[src/rtl/memory_requester.sv]
// memory_requester: single-outstanding req/resp front end for the level-sensitive cached `memory` block.
// Latency: repeated read 1 cycle, cache hit 3 cycles, repeated write hit 5 cycles, miss follows mem_valid.
// Backpressure: req_ready only in IDLE; optional watchdog under `define MEM_REQ_TIMEOUT_EN.
module memory_requester #(
    parameter int ADDR_W         = 5,
    parameter int DATA_W         = 8,
    parameter int TIMEOUT_CYCLES = 15
) (
    input  logic              clock,
    input  logic              reset,
    input  logic              req_valid,
    output logic              req_ready,
    input  logic [ADDR_W-1:0] req_addr,
    input  logic              req_wren,
    input  logic [DATA_W-1:0] req_wdata,
    output logic              resp_valid,
    output logic [DATA_W-1:0] resp_data,
    output logic              resp_err,
    output logic [ADDR_W-1:0] mem_address,
    output logic [DATA_W-1:0] mem_data,
    output logic              mem_wren,
    input  logic [DATA_W-1:0] mem_q,
    input  logic              mem_valid
);

    typedef enum logic [1:0] {DRAIN, IDLE, SETTLE, WAIT} state_t;

    state_t              state, nxt_state;
    logic [ADDR_W-1:0]   nxt_mem_address;
    logic [DATA_W-1:0]   nxt_mem_data;
    logic                nxt_mem_wren;
    logic                nxt_resp_valid;
    logic [DATA_W-1:0]   nxt_resp_data;
    logic                last_ok, nxt_last_ok;
    logic [ADDR_W-1:0]   last_addr, nxt_last_addr;
    logic                last_wren, nxt_last_wren;
    logic                pend_wr, nxt_pend_wr;
    logic [ADDR_W-1:0]   lat_addr, nxt_lat_addr;
    logic                lat_wren, nxt_lat_wren;
    logic [DATA_W-1:0]   lat_wdata, nxt_lat_wdata;
    // One-deep history of mem_valid while draining; two valid samples in a row mean memory is quiescent.
    logic                drain_seen, nxt_drain_seen;

`ifdef MEM_REQ_TIMEOUT_EN
    localparam int WD_W = $clog2(TIMEOUT_CYCLES + 1);
    localparam logic [WD_W-1:0] WD_LAST = WD_W'(TIMEOUT_CYCLES - 1);
    localparam logic [WD_W-1:0] WD_MAX  = WD_W'(TIMEOUT_CYCLES);
    logic [WD_W-1:0]     wd_cnt, nxt_wd_cnt;
    logic                nxt_resp_err;
`else
    assign resp_err = 1'b0;
`endif

    assign req_ready = (state == IDLE);

    // Next-state and next-register computation; everything holds unless a transition changes it.
    always_comb begin
        nxt_state       = state;
        nxt_mem_address = mem_address;
        nxt_mem_data    = mem_data;
        nxt_mem_wren    = mem_wren;
        nxt_resp_valid  = 1'b0;
        nxt_resp_data   = resp_data;
        nxt_last_ok     = last_ok;
        nxt_last_addr   = last_addr;
        nxt_last_wren   = last_wren;
        nxt_pend_wr     = pend_wr;
        nxt_lat_addr    = lat_addr;
        nxt_lat_wren    = lat_wren;
        nxt_lat_wdata   = lat_wdata;
        nxt_drain_seen  = drain_seen;
`ifdef MEM_REQ_TIMEOUT_EN
        nxt_wd_cnt      = wd_cnt;
        nxt_resp_err    = resp_err;
`endif
        case (state)
            DRAIN: begin
                nxt_drain_seen = mem_valid;
                if (mem_valid && drain_seen) begin
                    nxt_last_addr  = '0;
                    nxt_last_wren  = 1'b0;
                    nxt_last_ok    = 1'b1;
                    nxt_drain_seen = 1'b0;
                    nxt_state      = IDLE;
                end
            end
            IDLE: begin
                if (req_valid) begin
                    nxt_lat_addr  = req_addr;
                    nxt_lat_wren  = req_wren;
                    nxt_lat_wdata = req_wdata;
                    if (last_ok && (req_addr == last_addr) && !req_wren && !last_wren) begin
                        // Memory already presents this read; answer from q without a new access.
                        nxt_resp_data  = mem_q;
                        nxt_resp_valid = 1'b1;
`ifdef MEM_REQ_TIMEOUT_EN
                        nxt_resp_err   = 1'b0;
`endif
                    end else if (last_ok && (req_addr == last_addr) && req_wren && last_wren) begin
                        // An identical write would be invisible to memory; toggle through a read first.
                        nxt_mem_address = req_addr;
                        nxt_mem_wren    = 1'b0;
                        nxt_pend_wr     = 1'b1;
                        nxt_state       = SETTLE;
                    end else begin
                        nxt_mem_address = req_addr;
                        nxt_mem_wren    = req_wren;
                        nxt_mem_data    = req_wdata;
                        nxt_state       = SETTLE;
                    end
                end
            end
            SETTLE: begin
                // mem_valid is stale here: memory has only just sampled the new request.
                nxt_state = WAIT;
`ifdef MEM_REQ_TIMEOUT_EN
                nxt_wd_cnt = '0;
`endif
            end
            WAIT: begin
                if (mem_valid) begin
                    if (pend_wr) begin
                        nxt_mem_address = lat_addr;
                        nxt_mem_wren    = 1'b1;
                        nxt_mem_data    = lat_wdata;
                        nxt_pend_wr     = 1'b0;
                        nxt_state       = SETTLE;
                    end else begin
                        nxt_resp_data  = mem_q;
                        nxt_resp_valid = 1'b1;
                        nxt_last_addr  = lat_addr;
                        nxt_last_wren  = lat_wren;
                        nxt_last_ok    = 1'b1;
                        nxt_state      = IDLE;
`ifdef MEM_REQ_TIMEOUT_EN
                        nxt_resp_err   = 1'b0;
`endif
                    end
                end
`ifdef MEM_REQ_TIMEOUT_EN
                else if (wd_cnt == WD_LAST) begin
                    nxt_wd_cnt      = WD_MAX;
                    nxt_resp_valid  = 1'b1;
                    nxt_resp_err    = 1'b1;
                    nxt_resp_data   = '0;
                    nxt_last_ok     = 1'b0;
                    nxt_pend_wr     = 1'b0;
                    nxt_mem_address = '0;
                    nxt_mem_wren    = 1'b0;
                    nxt_mem_data    = '0;
                    nxt_drain_seen  = 1'b0;
                    nxt_state       = DRAIN;
                end else if (wd_cnt != WD_MAX) begin
                    nxt_wd_cnt = wd_cnt + 1'b1;
                end
`endif
            end
            default: nxt_state = DRAIN;
        endcase
    end

    // State and datapath registers; reset abandons any access and parks memory on a read of address 0.
    always_ff @(posedge clock) begin
        if (reset) begin
            state       <= DRAIN;
            mem_address <= '0;
            mem_data    <= '0;
            mem_wren    <= 1'b0;
            resp_valid  <= 1'b0;
            resp_data   <= '0;
            last_ok     <= 1'b0;
            last_addr   <= '0;
            last_wren   <= 1'b0;
            pend_wr     <= 1'b0;
            lat_addr    <= '0;
            lat_wren    <= 1'b0;
            lat_wdata   <= '0;
            drain_seen  <= 1'b0;
        end else begin
            state       <= nxt_state;
            mem_address <= nxt_mem_address;
            mem_data    <= nxt_mem_data;
            mem_wren    <= nxt_mem_wren;
            resp_valid  <= nxt_resp_valid;
            resp_data   <= nxt_resp_data;
            last_ok     <= nxt_last_ok;
            last_addr   <= nxt_last_addr;
            last_wren   <= nxt_last_wren;
            pend_wr     <= nxt_pend_wr;
            lat_addr    <= nxt_lat_addr;
            lat_wren    <= nxt_lat_wren;
            lat_wdata   <= nxt_lat_wdata;
            drain_seen  <= nxt_drain_seen;
        end
    end

`ifdef MEM_REQ_TIMEOUT_EN
    // Watchdog counter and error flag.
    always_ff @(posedge clock) begin
        if (reset) begin
            wd_cnt   <= '0;
            resp_err <= 1'b0;
        end else begin
            wd_cnt   <= nxt_wd_cnt;
            resp_err <= nxt_resp_err;
        end
    end
`endif

endmodule

[config.mk]
export PLATFORM = asap7
export DESIGN_NAME = memory_requester
export DESIGN_NICKNAME = d
export VERILOG_FILES = /design/src/rtl/memory_requester.sv
export SDC_FILE = /design/constraint.sdc
export NUM_CORES = 1
export LEC_CHECK = 0
export BUFFER_PORTS_ARGS = -buffer_cell BUFx2_ASAP7_75t_R
export CELL_PAD_IN_SITES_DETAIL_PLACEMENT = 0
export CELL_PAD_IN_SITES_GLOBAL_PLACEMENT = 1
export CORE_MARGIN = 1
export CORE_UTILIZATION = 44
export CORNER = TC
export CTS_CLUSTER_SIZE = 20
export DETAILED_ROUTE_END_ITERATION = 8
export PLACE_DENSITY_LB_ADDON = 0.1
export SLEW_MARGIN = 20
export SYNTH_ARGS = -nofsm -noshare
export SYNTH_HDL_FRONTEND = slang
export SYNTH_SLANG_ARGS = --single-unit
[constraint.sdc]
# times in ps, capacitances in fF
create_clock -name clock -period 300 [get_ports clock]
set_input_delay 15 -clock clock [delete_from_list [all_inputs] [get_ports clock]]
set_output_delay 15 -clock clock [all_outputs]
set_load 3 [all_outputs]
# Yosys cells after proc, flatten, opt, wreduce, memory -nomap -nowiden
# Index checks and enable logic that the tools add are counted.
[totals]
word_cells = 96
register_bits = 48
input_bits = 26
output_inout_bits = 25
[op_classes]
mux = 51
eq_ne = 13
n_reduce_logical = 18
[op_table]
columns = ["cell", "count"]
rows = [
  ["two-way mux 8 bit", 9],
  ["two-way mux 5 bit", 7],
  ["one-hot mux 8 bit (2 select lines)", 2],
  ["two-way mux 1 bit", 20],
  ["one-hot mux 5 bit (2 select lines)", 2],
  ["AND reduction 5 bit", 3],
  ["inequality test 2 bit, second input constant", 7],
  ["two-way mux 2 bit", 5],
  ["one-hot mux 1 bit (2 select lines)", 5],
  ["one-hot mux 2 bit (4 select lines)", 1],
  ["AND reduction 4 bit", 2],
  ["logical AND 1 bit", 6],
  ["AND reduction 6 bit", 1],
  ["equality test 5 bit", 1],
  ["equality test 2 bit, second input constant", 2],
  ["inequality test 2 x 1 -> 1 bit, second input constant", 2],
  ["nonzero test 2 bit", 2],
  ["equality test 2 x 1 -> 1 bit, second input constant", 1],
  ["zero test 1 bit", 2],
  ["zero test 2 bit", 1],
  ["AND reduction 2 bit", 1],
]

# Depth between registers and ports, before layout
# Gate-level depths: netlist of the first run.
[depth]
ltp_word = 8
mapped_depth = 8
ltp_nobuf = 5

# Worst setup path before layout of the first run
# Ideal clock, no wire load.
[synth_timing]
path_type = "register -> register"
from = "register last_addr[2]"
to = "register resp_data[4]"
t_arrival_ps = 253.4
synth_period_minus_slack_ps = 273.5
n_path_buf = 2
setup_ps = 20.1
stages_incl_launch_ff = 8
t_required_ps = 279.9
path_slack_ps = 26.5
path_cell_list = "DFFHQNx1 -> XNOR2x1 -> OR5x1 -> OA31x2 -> BUFx6f -> BUFx4f -> NAND2x1 -> OA211x2"
[synth_between]
elab_chain_cells = 6
[synth_lines]
columns = ["element", "line", "source"]
rows = [
  ["from (decl)", "35", "logic [ADDR_W-1:0] last_addr, nxt_last_addr;"],
  ["from (signal assigned)", "187", "last_addr <= nxt_last_addr;"],
  ["equality test 5 bit", "92", "if (last_ok && (req_addr == last_addr) && !req_wren && !last_wren) begin"],
  ["logical AND 1 bit (3 in a row)", "92", ""],
  ["inequality test 2 x 1 -> 1 bit (no source line)", "n/a", ""],
  ["AND reduction 5 bit (no source line)", "n/a", ""],
  ["to (signal assigned)", "185", "resp_data <= nxt_resp_data;"],
  ["to (decl)", "17", "output logic [DATA_W-1:0] resp_data,"],
]
# Every way passes these cells.
# A chain may end at the register's enable or synchronous reset.

# Final worst setup path of the first run
[layout_timing]
from = "register last_addr[2]"
to = "register mem_data[6]"
[layout_between]
elab_chain_cells = 6
word_cells_on_any_way = 9
classes_between = "eq/ne: 3; reduce/logical: 6"
[layout_lines]
columns = ["element", "line", "source"]
rows = [
  ["equality test 5 bit (*)", "92, 99", ""],
  ["logical AND 1 bit (*)", "92, 99", ""],
  ["logical AND 1 bit, on equally long branches (2 in a row)", "99, 92", ""],
  ["inequality test 2 bit (no source line)", "n/a", ""],
  ["AND reduction 6 bit (no source line) (*)", "n/a", ""],
  ["to (signal assigned)", "182", "mem_data <= nxt_mem_data;"],
  ["to (decl)", "20", "output logic [DATA_W-1:0] mem_data,"],
]
# Every way passes the cells marked *; elsewhere a longest branch is shown, timed or not.

==> results of run 1 <==
-- per-stage QoR --
step / setup WS (ps) / hold slack (ps) / instances
detailed placement: 16.99 / 45.33 / 372
global placement: 19.25 / 44.35 / 372
finish: 8.913 / 3.388 / 418
global route: 2.506 / 0.01063 / 418
CTS: 13.48 / 0.3578 / 414
floorplan: 26.52 / 18.60 / 268
-- final timing paths --
kind,start,to,slack [ps],cells past startpoint
setup / recovery,last_addr[2]$_SDFFE_PP0P_,mem_data[6]$_SDFFE_PP0P_,9,5
hold / removal,reset,state[1]$_SDFFE_PP0P_,3,3
setup reg to reg,last_addr[2]$_SDFFE_PP0P_,mem_data[6]$_SDFFE_PP0P_,9,5
hold reg to reg,lat_wren$_SDFFE_PP0P_,last_wren$_SDFFE_PP0P_,63,2
-- cell usage after synthesis --
cell / number
DFFHQNx1: 48
NAND2x1: 39
OA211x2: 37
INVx1: 32
NOR2x1: 16
BUFx2: 13
OA21x2: 11
AO21x1: 8
OR2x2: 8
OR3x1: 8
OR5x1: 8
OAI21x1: 6
AND2x2: 3
AND3x1: 3
BUFx3: 3
OA31x2: 3
XNOR2x1: 3
XOR2x2: 3
AOI221x1: 2
INVx2: 2
AND4x1: 1
AND5x1: 1
AO221x1: 1
AO31x2: 1
AOI21x1: 1
BUFx12f: 1
BUFx4f: 1
BUFx6f: 1
NOR2x2: 1
OAI22x1: 1
TIELOx1: 1
XNOR2x2: 1
-- worst reg2reg max path, delay by kind of cell (launching register included) --
family / cells / stage delay (ps)
AOI/OAI and AO/OA: 3 / 133
DFF: 1 / 71
and+or+nand+nor: 1 / 59
xor gates and xnor gates: 1 / 27
-- registers in the layout, summed over array words and instances (netlist names) --
signal and flops:
mem_address 5, lat_addr 5, mem_wren 1, lat_wren 1, resp_valid 1, pend_wr 1
last_wren 1, drain_seen 1, state 2, resp_data 8, mem_data 8, last_ok 1
lat_wdata 8, last_addr 5
-- cells by family (layout without fill, tap and decap cells) --
logic type,count (synthesis),after routing
AO/OA/AOI/OAI,71,71
XOR/XNOR,7,7
buffers and inverters,53,139
flip-flops,48,48
other,1,1
AND/OR/NAND/NOR,88,88
-- per-layer routing --
layer	up-vias	part of all wire [%]	track usage [%]	routed length, microns
M1	1073	-	-	-
M2	1367	45	16.19	294
M3	118	44	12.62	289
M4	32	6.3	2.094	41
M5	0	3.8	2.415	25
M6	0	0	0	0
M7	-	0	0	0
-- power by group through the flow --
stage / clock (mW) / combinational [mW] / sequential, mW
2_1_floorplan: 0 / 0.0342 / 0.209
3_3_place_gp: 0 / 0.0462 / 0.211
3_5_place_dp: 0 / 0.0462 / 0.211
4_1_cts: 0.0950 / 0.0537 / 0.202
5_1_grt: 0.0989 / 0.0572 / 0.202
6_report: 0.0922 / 0.0544 / 0.202
-- area by class of cell --
type	instances	area, sq um
Multi-Input combinational cell	166	17.74
Clock buffer	7	0.6415
Inverter	34	1.516
Timing Repair Buffer	98	7.348
Tap cell	64	1.866
Fill cell	427	33.36
Tie cell	1	0.04374
Sequential cell	48	14.00
==> metrics.txt, run 1 <==
Placement Cell Area 39.67 sq um; Post-CTS Resized 0; first-pass GRT wire length 1073 microns; final antenna-violating net count 0; routed vias/inst 6.196; Hold Fails Final Rpt 0; area share of fa/ha/maj cells after synthesis 0%; net switching power 0.08886 mW; Netlist Area Pre-Place 35.04 sq um; largest net degree at the start of global routing 27; clock buffer depth 2; Clk pwr share 26.5%; maximum clock rate 3435 MHz; post-synthesis cell count 268; total power after layout 0.3483 mW; nets 380; leakage 40.71 nW; Pre-Repair DR Iteration Count 2; cts hold-fix bufs 35; CTS Buf Count 5; Slew HR 70.24%; Clock Latency Late Sink 56 ps; post-synthesis simple-gate area fraction 22.93%; GR Overflow Total 0; WL/cell 1.557 microns; Net Sw Frac 25.52%; Global Route Usage Sum 6.786%; area delta synth->final 23.18%; yosys warns 1; kind of critical path reg -> reg; CTS Sinks 48; DP Wirelength 466.5 microns; flop and latch count out of synthesis 48; worst-path maximum fanout 16; I/O Buffers 49; Cell Chain, Critical Path XNOR2x1, OR5x1, OA31x2, OA211x2, OA21x2; max-cap violation count 0; Slew Limit Fails 0; sequential share of power 57.9%; Gate power share 15.6%; Synth cell types 32; Internal 0.2594 mW; Peak VDD IR 2.125 mV; ant diodes 0; post-layout min period 291.1 ps; Seq/Total Area, Yosys 39.95%; CTS H-tree lvls 2; most common cell after layout, fill and taps aside BUFx2; worst path bufs/invs 0; clock-pin slew on the worst setup and hold paths 43 ps; die span in x 10.92 microns; 1st-iter DRT viols 55; GP Congestion 0.5060; std cell rows 32; Largest delay share family, worst path compound AO/OA/AOI/OAI gates; skew final 6.071 ps; Yosys top cell area share 39.95%; Worst Max-Slew Pin Slew 95.24 ps; final core utilization 56.40%; core region area 76.52 sq um; post-synthesis xor/xnor area fraction 3.329%; dominant cells by area after synthesis DFFHQNx1 40%, OA211x2 12%, NAND2x1 9.7%, INVx1 4.0%, NOR2x1 4.0%; DRC errors left 0; CP Data Arrival Time 347 ps; CP max stage delay 71 ps; vias in the first global route 2418; final setup TNS 0 ps; Vias 2590; leading area contributor after synthesis DFFHQNx1; largest family of logic cells by synthesized area compound AO/OA/AOI/OAI gates; Synthesized Nets 294; Final setup viols 0; CP max stage cell DFFHQNx1; worst path required time 355 ps; most frequent cells in the layout 94 x BUFx2, 48 x DFFHQNx1, 39 x NAND2x1; Startpoint Class flip-flop; setup repair after global routing missed its margin false; CTS root buf BUFx2; crit end category flip-flop; WL final 651 microns; post-route cell area 43.16 sq um; syn avg cell area 0.1307 sq um; Setup Buffers After CTS 0; compound-gate portion of the synthesized area 24.39%; fin crit share 97.03%; power per cell area 8069 nW/um^2; CTS tree built; Tightest Hold Check Type in -> reg; run status finished clean; Chip Height 10.92 microns; Initial Utilization 45.79%; share of cells above drive strength 1 49.44%; IO Count 51; die area 119.3 sq um
Note: power is estimated with default switching activity, not from simulation.
==> run 2: changes to the inputs <==
--- a/config.mk
+++ b/config.mk
@@ -13,6 +13,7 @@
 export CORNER = TC
 export CTS_CLUSTER_SIZE = 20
 export DETAILED_ROUTE_END_ITERATION = 8
+export GPL_TIMING_DRIVEN = 0
 export PLACE_DENSITY_LB_ADDON = 0.1
 export SLEW_MARGIN = 20
 export SYNTH_ARGS = -nofsm -noshare
==> run 2 against run 1 <==
Net effect: hold slack better by 2.6 ps; setup slack got worse by 1.9 ps; non-clock buffer count grew 13; register-to-register slack got worse by 2 ps; fmax decreased by 0.65%; sequential power about the same; via count up 0.81%; cell count is 3.3% higher; core utilization increased by 1.9 points; total power increased by 9.3%.
==> metrics.txt, run 2 (synthesis gave the netlist of run 1 again) <==
CTS Sinks 48; CTS H-tree lvls 2; Startpoint Class flip-flop; leakage 43.23 nW; hold slack 6.038 ps; Clock Latency Late Sink 58 ps; post-layout min period 293.0 ps; Vias 2611; std cell rows 32; Initial Utilization 45.79%; vias in the first global route 2538; routed vias/inst 6.044; nets 393; Global Route Usage Sum 7.328%; Hold Fails Final Rpt 0; final antenna-violating net count 0; die area 119.3 sq um; Slew HR 73.90%; Slew Limit Fails 0; 1st-iter DRT viols 72; Largest delay share family, worst path simple AND/OR/NAND/NOR gates; most frequent cells in the layout 109 x BUFx2, 48 x DFFHQNx1, 39 x NAND2x1; CTS tree built; Worst Max-Slew Pin Slew 83.52 ps; Cell Chain, Critical Path XNOR2x1, OR5x1, OA31x2, BUFx6f, BUFx4f, OR3x1, INVx2; die span in x 10.92 microns; Tightest Hold Check Type in -> reg; IO Count 51; FF-to-FF End resp_valid$_SDFF_PP0_; final setup TNS 0 ps; first-pass GRT wire length 1152 microns; most common cell after layout, fill and taps aside BUFx2; clock-pin slew on the worst setup and hold paths 47 ps; WL/cell 1.623 microns; critical path launch point last_addr[0]$_SDFFE_PP0P_; share of cells above drive strength 1 51.36%; reg2reg start last_addr[0]$_SDFFE_PP0P_; Peak VDD IR 3.273 mV; skew final 6.373 ps; I/O Buffers 49; Chip Height 10.92 microns; max-cap violation count 0; CP max stage delay 72 ps; fin crit share 97.66%; crit end category flip-flop; largest registers lat_wdata: 8 flops, mem_data: 8 flops, resp_data: 8 flops; Final setup viols 0; kind of critical path reg -> reg; stages on the worst setup path 7; power per cell area 8526 nW/um^2; area delta synth->final 27.38%; ant diodes 0; CP Data Arrival Time 340 ps; maximum clock rate 3413 MHz; CTS Buf Count 5; worst-path maximum fanout 10; clock buffer depth 2; GR Overflow Total 0; setup repair after global routing missed its margin false; worst path bufs/invs 3; DRC errors left 0; core region area 76.52 sq um; worst path required time 347 ps; Worst Setup EP resp_valid$_SDFF_PP0_; Pre-Repair DR Iteration Count 4; WL final 701 microns; DP Wirelength 497.9 microns; GP Congestion 0.5076; R2R depth 7; Post-CTS Resized 0; CTS root buf BUFx2; run status finished clean; CP max stage cell DFFHQNx1; largest net degree at the start of global routing 15; R2R setup slack 7 ps
[run 2: changes by cell type in the layout (fill, tap and decap cells not counted)]
| cell | previous run | this run |
|---|---|---|
| BUFx4f | 0 | 2 |
| BUFx12f | 0 | 1 |
| BUFx2 | 94 | 109 |
| BUFx10 | 1 | 0 |
| BUFx3 | 9 | 5 |
| BUFx24 | 0 | 1 |
[run 2: worst min-delay path: stages]
cell	delay [ps]
BUFx2	13
BUFx2	23
OR5x1	26
OAI21x1	8
[run 2: report_power, final]
group          total (mW)  switching, mW  internal [mW]
clock               0.122         0.0630         0.0593
sequential          0.201        0.00433          0.196
combinational      0.0574         0.0275         0.0299
total               0.380         0.0948          0.286
[run 2: how the worst min path moves through the flow]
stage	end	cells after the start	from	slack, ps
6_report	last_addr[2]$_SDFFE_PP0P_	4	reset	6
2_1_floorplan	pend_wr$_SDFFE_PP0P_	1	mem_valid	19
5_1_grt	lat_wren$_SDFFE_PP0P_	3	req_wren	4
3_5_place_dp	pend_wr$_SDFFE_PP0P_	2	mem_valid	44
3_3_place_gp	pend_wr$_SDFFE_PP0P_	2	mem_valid	44
4_1_cts	lat_wdata[6]$_SDFFE_PP0P_	3	req_wdata[6]	0.1
[run 2: layout make-up]
type | instances | area [sq um]
inverters | 34 | 1.516
plain buffers | 19 | 1.735
clock buffers | 8 | 0.9914
tie cells | 1 | 0.04374
repair buffers | 92 | 6.736
flip-flops and latches | 48 | 14.00
multi-input cells | 166 | 17.74
fillers | 444 | 31.89
well taps | 64 | 1.866
[run 2: routing by layer]
layer / vias to the layer above / track usage, % / wire (microns)
M2: 1359 / 17.42 / 310
M3: 120 / 14.00 / 317
M5: 0 / 2.381 / 28
M6: 0 / 0 / 0
M1: 1100 / - / -
M4: 32 / 2.027 / 45
M7: - / 0 / 0
[run 2: timing repair]
action                                  CTS  global route
hold buffers                             37             4
hold endpoints to repair                 29             4
setup buffers                             0             2
endpoints found under the setup margin    0             2
[run 2: metrics by stage]
stage	std cells	area, sq um	total power [mW]	util (%)	worst slack [ps]
after floorplan	268	35.04	0.2433	-	26.52
final	432	44.63	0.3805	58.33	7.010
after CTS	426	44.16	0.3816	57.72	2.199
after detailed placement	381	40.47	0.2580	52.90	9.857
after global placement	381	40.47	0.2582	52.90	11.41
after global routing	432	44.63	0.3902	58.33	0.1080
==> run 3: changes to the inputs <==
--- a/config.mk
+++ b/config.mk
@@ -8,6 +8,7 @@
 export BUFFER_PORTS_ARGS = -buffer_cell BUFx2_ASAP7_75t_R
 export CELL_PAD_IN_SITES_DETAIL_PLACEMENT = 0
 export CELL_PAD_IN_SITES_GLOBAL_PLACEMENT = 1
+export CORE_ASPECT_RATIO = 1.5
 export CORE_MARGIN = 1
 export CORE_UTILIZATION = 44
 export CORNER = TC
==> run 3 against run 2 <==
Net effect: global-route usage about the same; clock power increased by 9.8%; via count down 1.4%; count of clock-buffer cells in the layout unchanged; core utilization is 1.6 points lower; non-clock buffer count is 12 lower; critical path type unchanged; first-iteration DRC count decreased by 42%; combinational power decreased by 3.8%; cell area down 0.65%.
==> metrics.txt, run 3 (synthesis gave the netlist of run 1 again) <==
run status finished clean; std cell rows 40; Chip Height 12.93 microns; GR Overflow Total 0; leakage 42.38 nW; final setup TNS 0 ps; Gate power share 14.1%; post-layout min period 293.5 ps; Worst Max-Slew Pin Slew 86.20 ps; die span in x 9.285 microns; crit end category flip-flop; GP Congestion 0.5115; WL/cell 1.580 microns; WL final 689 microns; net switching power 0.09298 mW; die area 120.0 sq um; Clock Latency Late Sink 58 ps; CP max stage cell DFFHQNx1; Pre-Repair DR Iteration Count 5; post-route cell area 44.34 sq um; Cell Chain, Critical Path XNOR2x1, OR5x1, OA31x2, BUFx6f, BUFx4f, OR3x1, INVx2; Placement Cell Area 40.94 sq um; share of cells above drive strength 1 49.72%; setup repair after global routing missed its margin false; first-pass GRT wire length 1106 microns; DRC errors left 0; Peak VDD IR 2.829 mV; Vias 2575; Startpoint Class flip-flop; power per cell area 8818 nW/um^2; cts hold-fix bufs 25; non-filler cells, final 436; max-cap violation count 0; nets 381; DP Wirelength 519.6 microns; CP Data Arrival Time 341 ps; Internal 0.2979 mW; I/O Buffers 49; Net Sw Frac 23.78%; Hold Fails Final Rpt 0; final antenna-violating net count 0; 1st-iter DRT viols 42; Slew HR 73.06%; clock buffer depth 2; CTS root buf BUFx4; Final setup viols 0; area delta synth->final 26.55%; most frequent cells in the layout 94 x BUFx2, 48 x DFFHQNx1, 39 x NAND2x1; Global Route Usage Sum 7.287%; Clk pwr share 34.4%; final setup margin 6.496 ps; kind of critical path reg -> reg; IO Count 51; R2R depth 7; Hold Crit Depth 3; hold slack 2.262 ps; Post-CTS Resized 0; clock-pin slew on the worst setup and hold paths 27 ps; fin crit share 97.83%; skew final 3.858 ps; routed vias/inst 5.906; DP Cell Count 397; CTS Sinks 48; Slew Limit Fails 0; CTS tree built; CP max stage delay 67 ps; largest net degree at the start of global routing 15; Tightest Hold Check Type in -> reg; Place WS 8.425 ps; worst-path maximum fanout 10; largest registers lat_wdata: 8 flops, mem_data: 8 flops, resp_data: 8 flops; CTS H-tree lvls 2; Setup Buffers After CTS 0; most common cell after layout, fill and taps aside BUFx2; ant diodes 0; core region area 78.15 sq um; vias in the first global route 2462; worst path required time 348 ps; sequential share of power 51.5%; Initial Utilization 44.83%; CTS Buf Count 5; maximum clock rate 3407 MHz
## run 3: final timing paths
check	from	end	slack, ps
worst max-delay path	last_addr[2]$_SDFFE_PP0P_	resp_valid$_SDFF_PP0_	6
worst min-delay path	mem_q[0]	resp_data[0]$_SDFFE_PP0P_	2
worst max register to register	last_addr[2]$_SDFFE_PP0P_	resp_valid$_SDFF_PP0_	6
worst min register to register	pend_wr$_SDFFE_PP0P_	pend_wr$_SDFFE_PP0P_	66
## run 3: cell type report
cell class | instances | area [sq um]
Buffer | 19 | 1.735
Clock buffer | 8 | 1.137
Fill cell | 444 | 33.81
Inverter | 34 | 1.516
Multi-Input combinational cell | 166 | 17.74
Sequential cell | 48 | 14.00
Tap cell | 80 | 2.333
Tie cell | 1 | 0.04374
Timing Repair Buffer | 80 | 5.832
## run 3: power by group through the flow
| stage | clock [mW] | sequential [mW] | combinational [mW] |
|---|---|---|---|
| after floorplan | 0 | 0.209 | 0.0342 |
| after global placement | 0 | 0.210 | 0.0486 |
| after detailed placement | 0 | 0.210 | 0.0486 |
| after CTS | 0.137 | 0.201 | 0.0542 |
| after global routing | 0.141 | 0.202 | 0.0581 |
| final | 0.134 | 0.201 | 0.0552 |
## run 3: critical path: cells and delay by family (launching register included)
| kind | cells | cell delay (ps) |
|---|---|---|
| compound gates | 1 | 33 |
| simple gates | 2 | 95 |
| buf+inv | 3 | 56 |
| xor+xnor | 1 | 28 |
| flops | 1 | 67 |
## run 3: stage by stage
step / utilization, % / total power [mW]
after floorplan: - / 0.2433
after global placement: 52.39 / 0.2582
after detailed placement: 52.39 / 0.2582
after CTS: 56.18 / 0.3929
after global routing: 56.74 / 0.4011
final: 56.74 / 0.3910
## run 3: layer usage
layer	wire [microns]	vias up	GRT usage [%]
M7	0	-	0
M6	0	0	0
M5	31	0	2.546
M4	45	35	2.168
M3	356	119	16.10
M2	256	1344	14.46
M1	-	1077	-
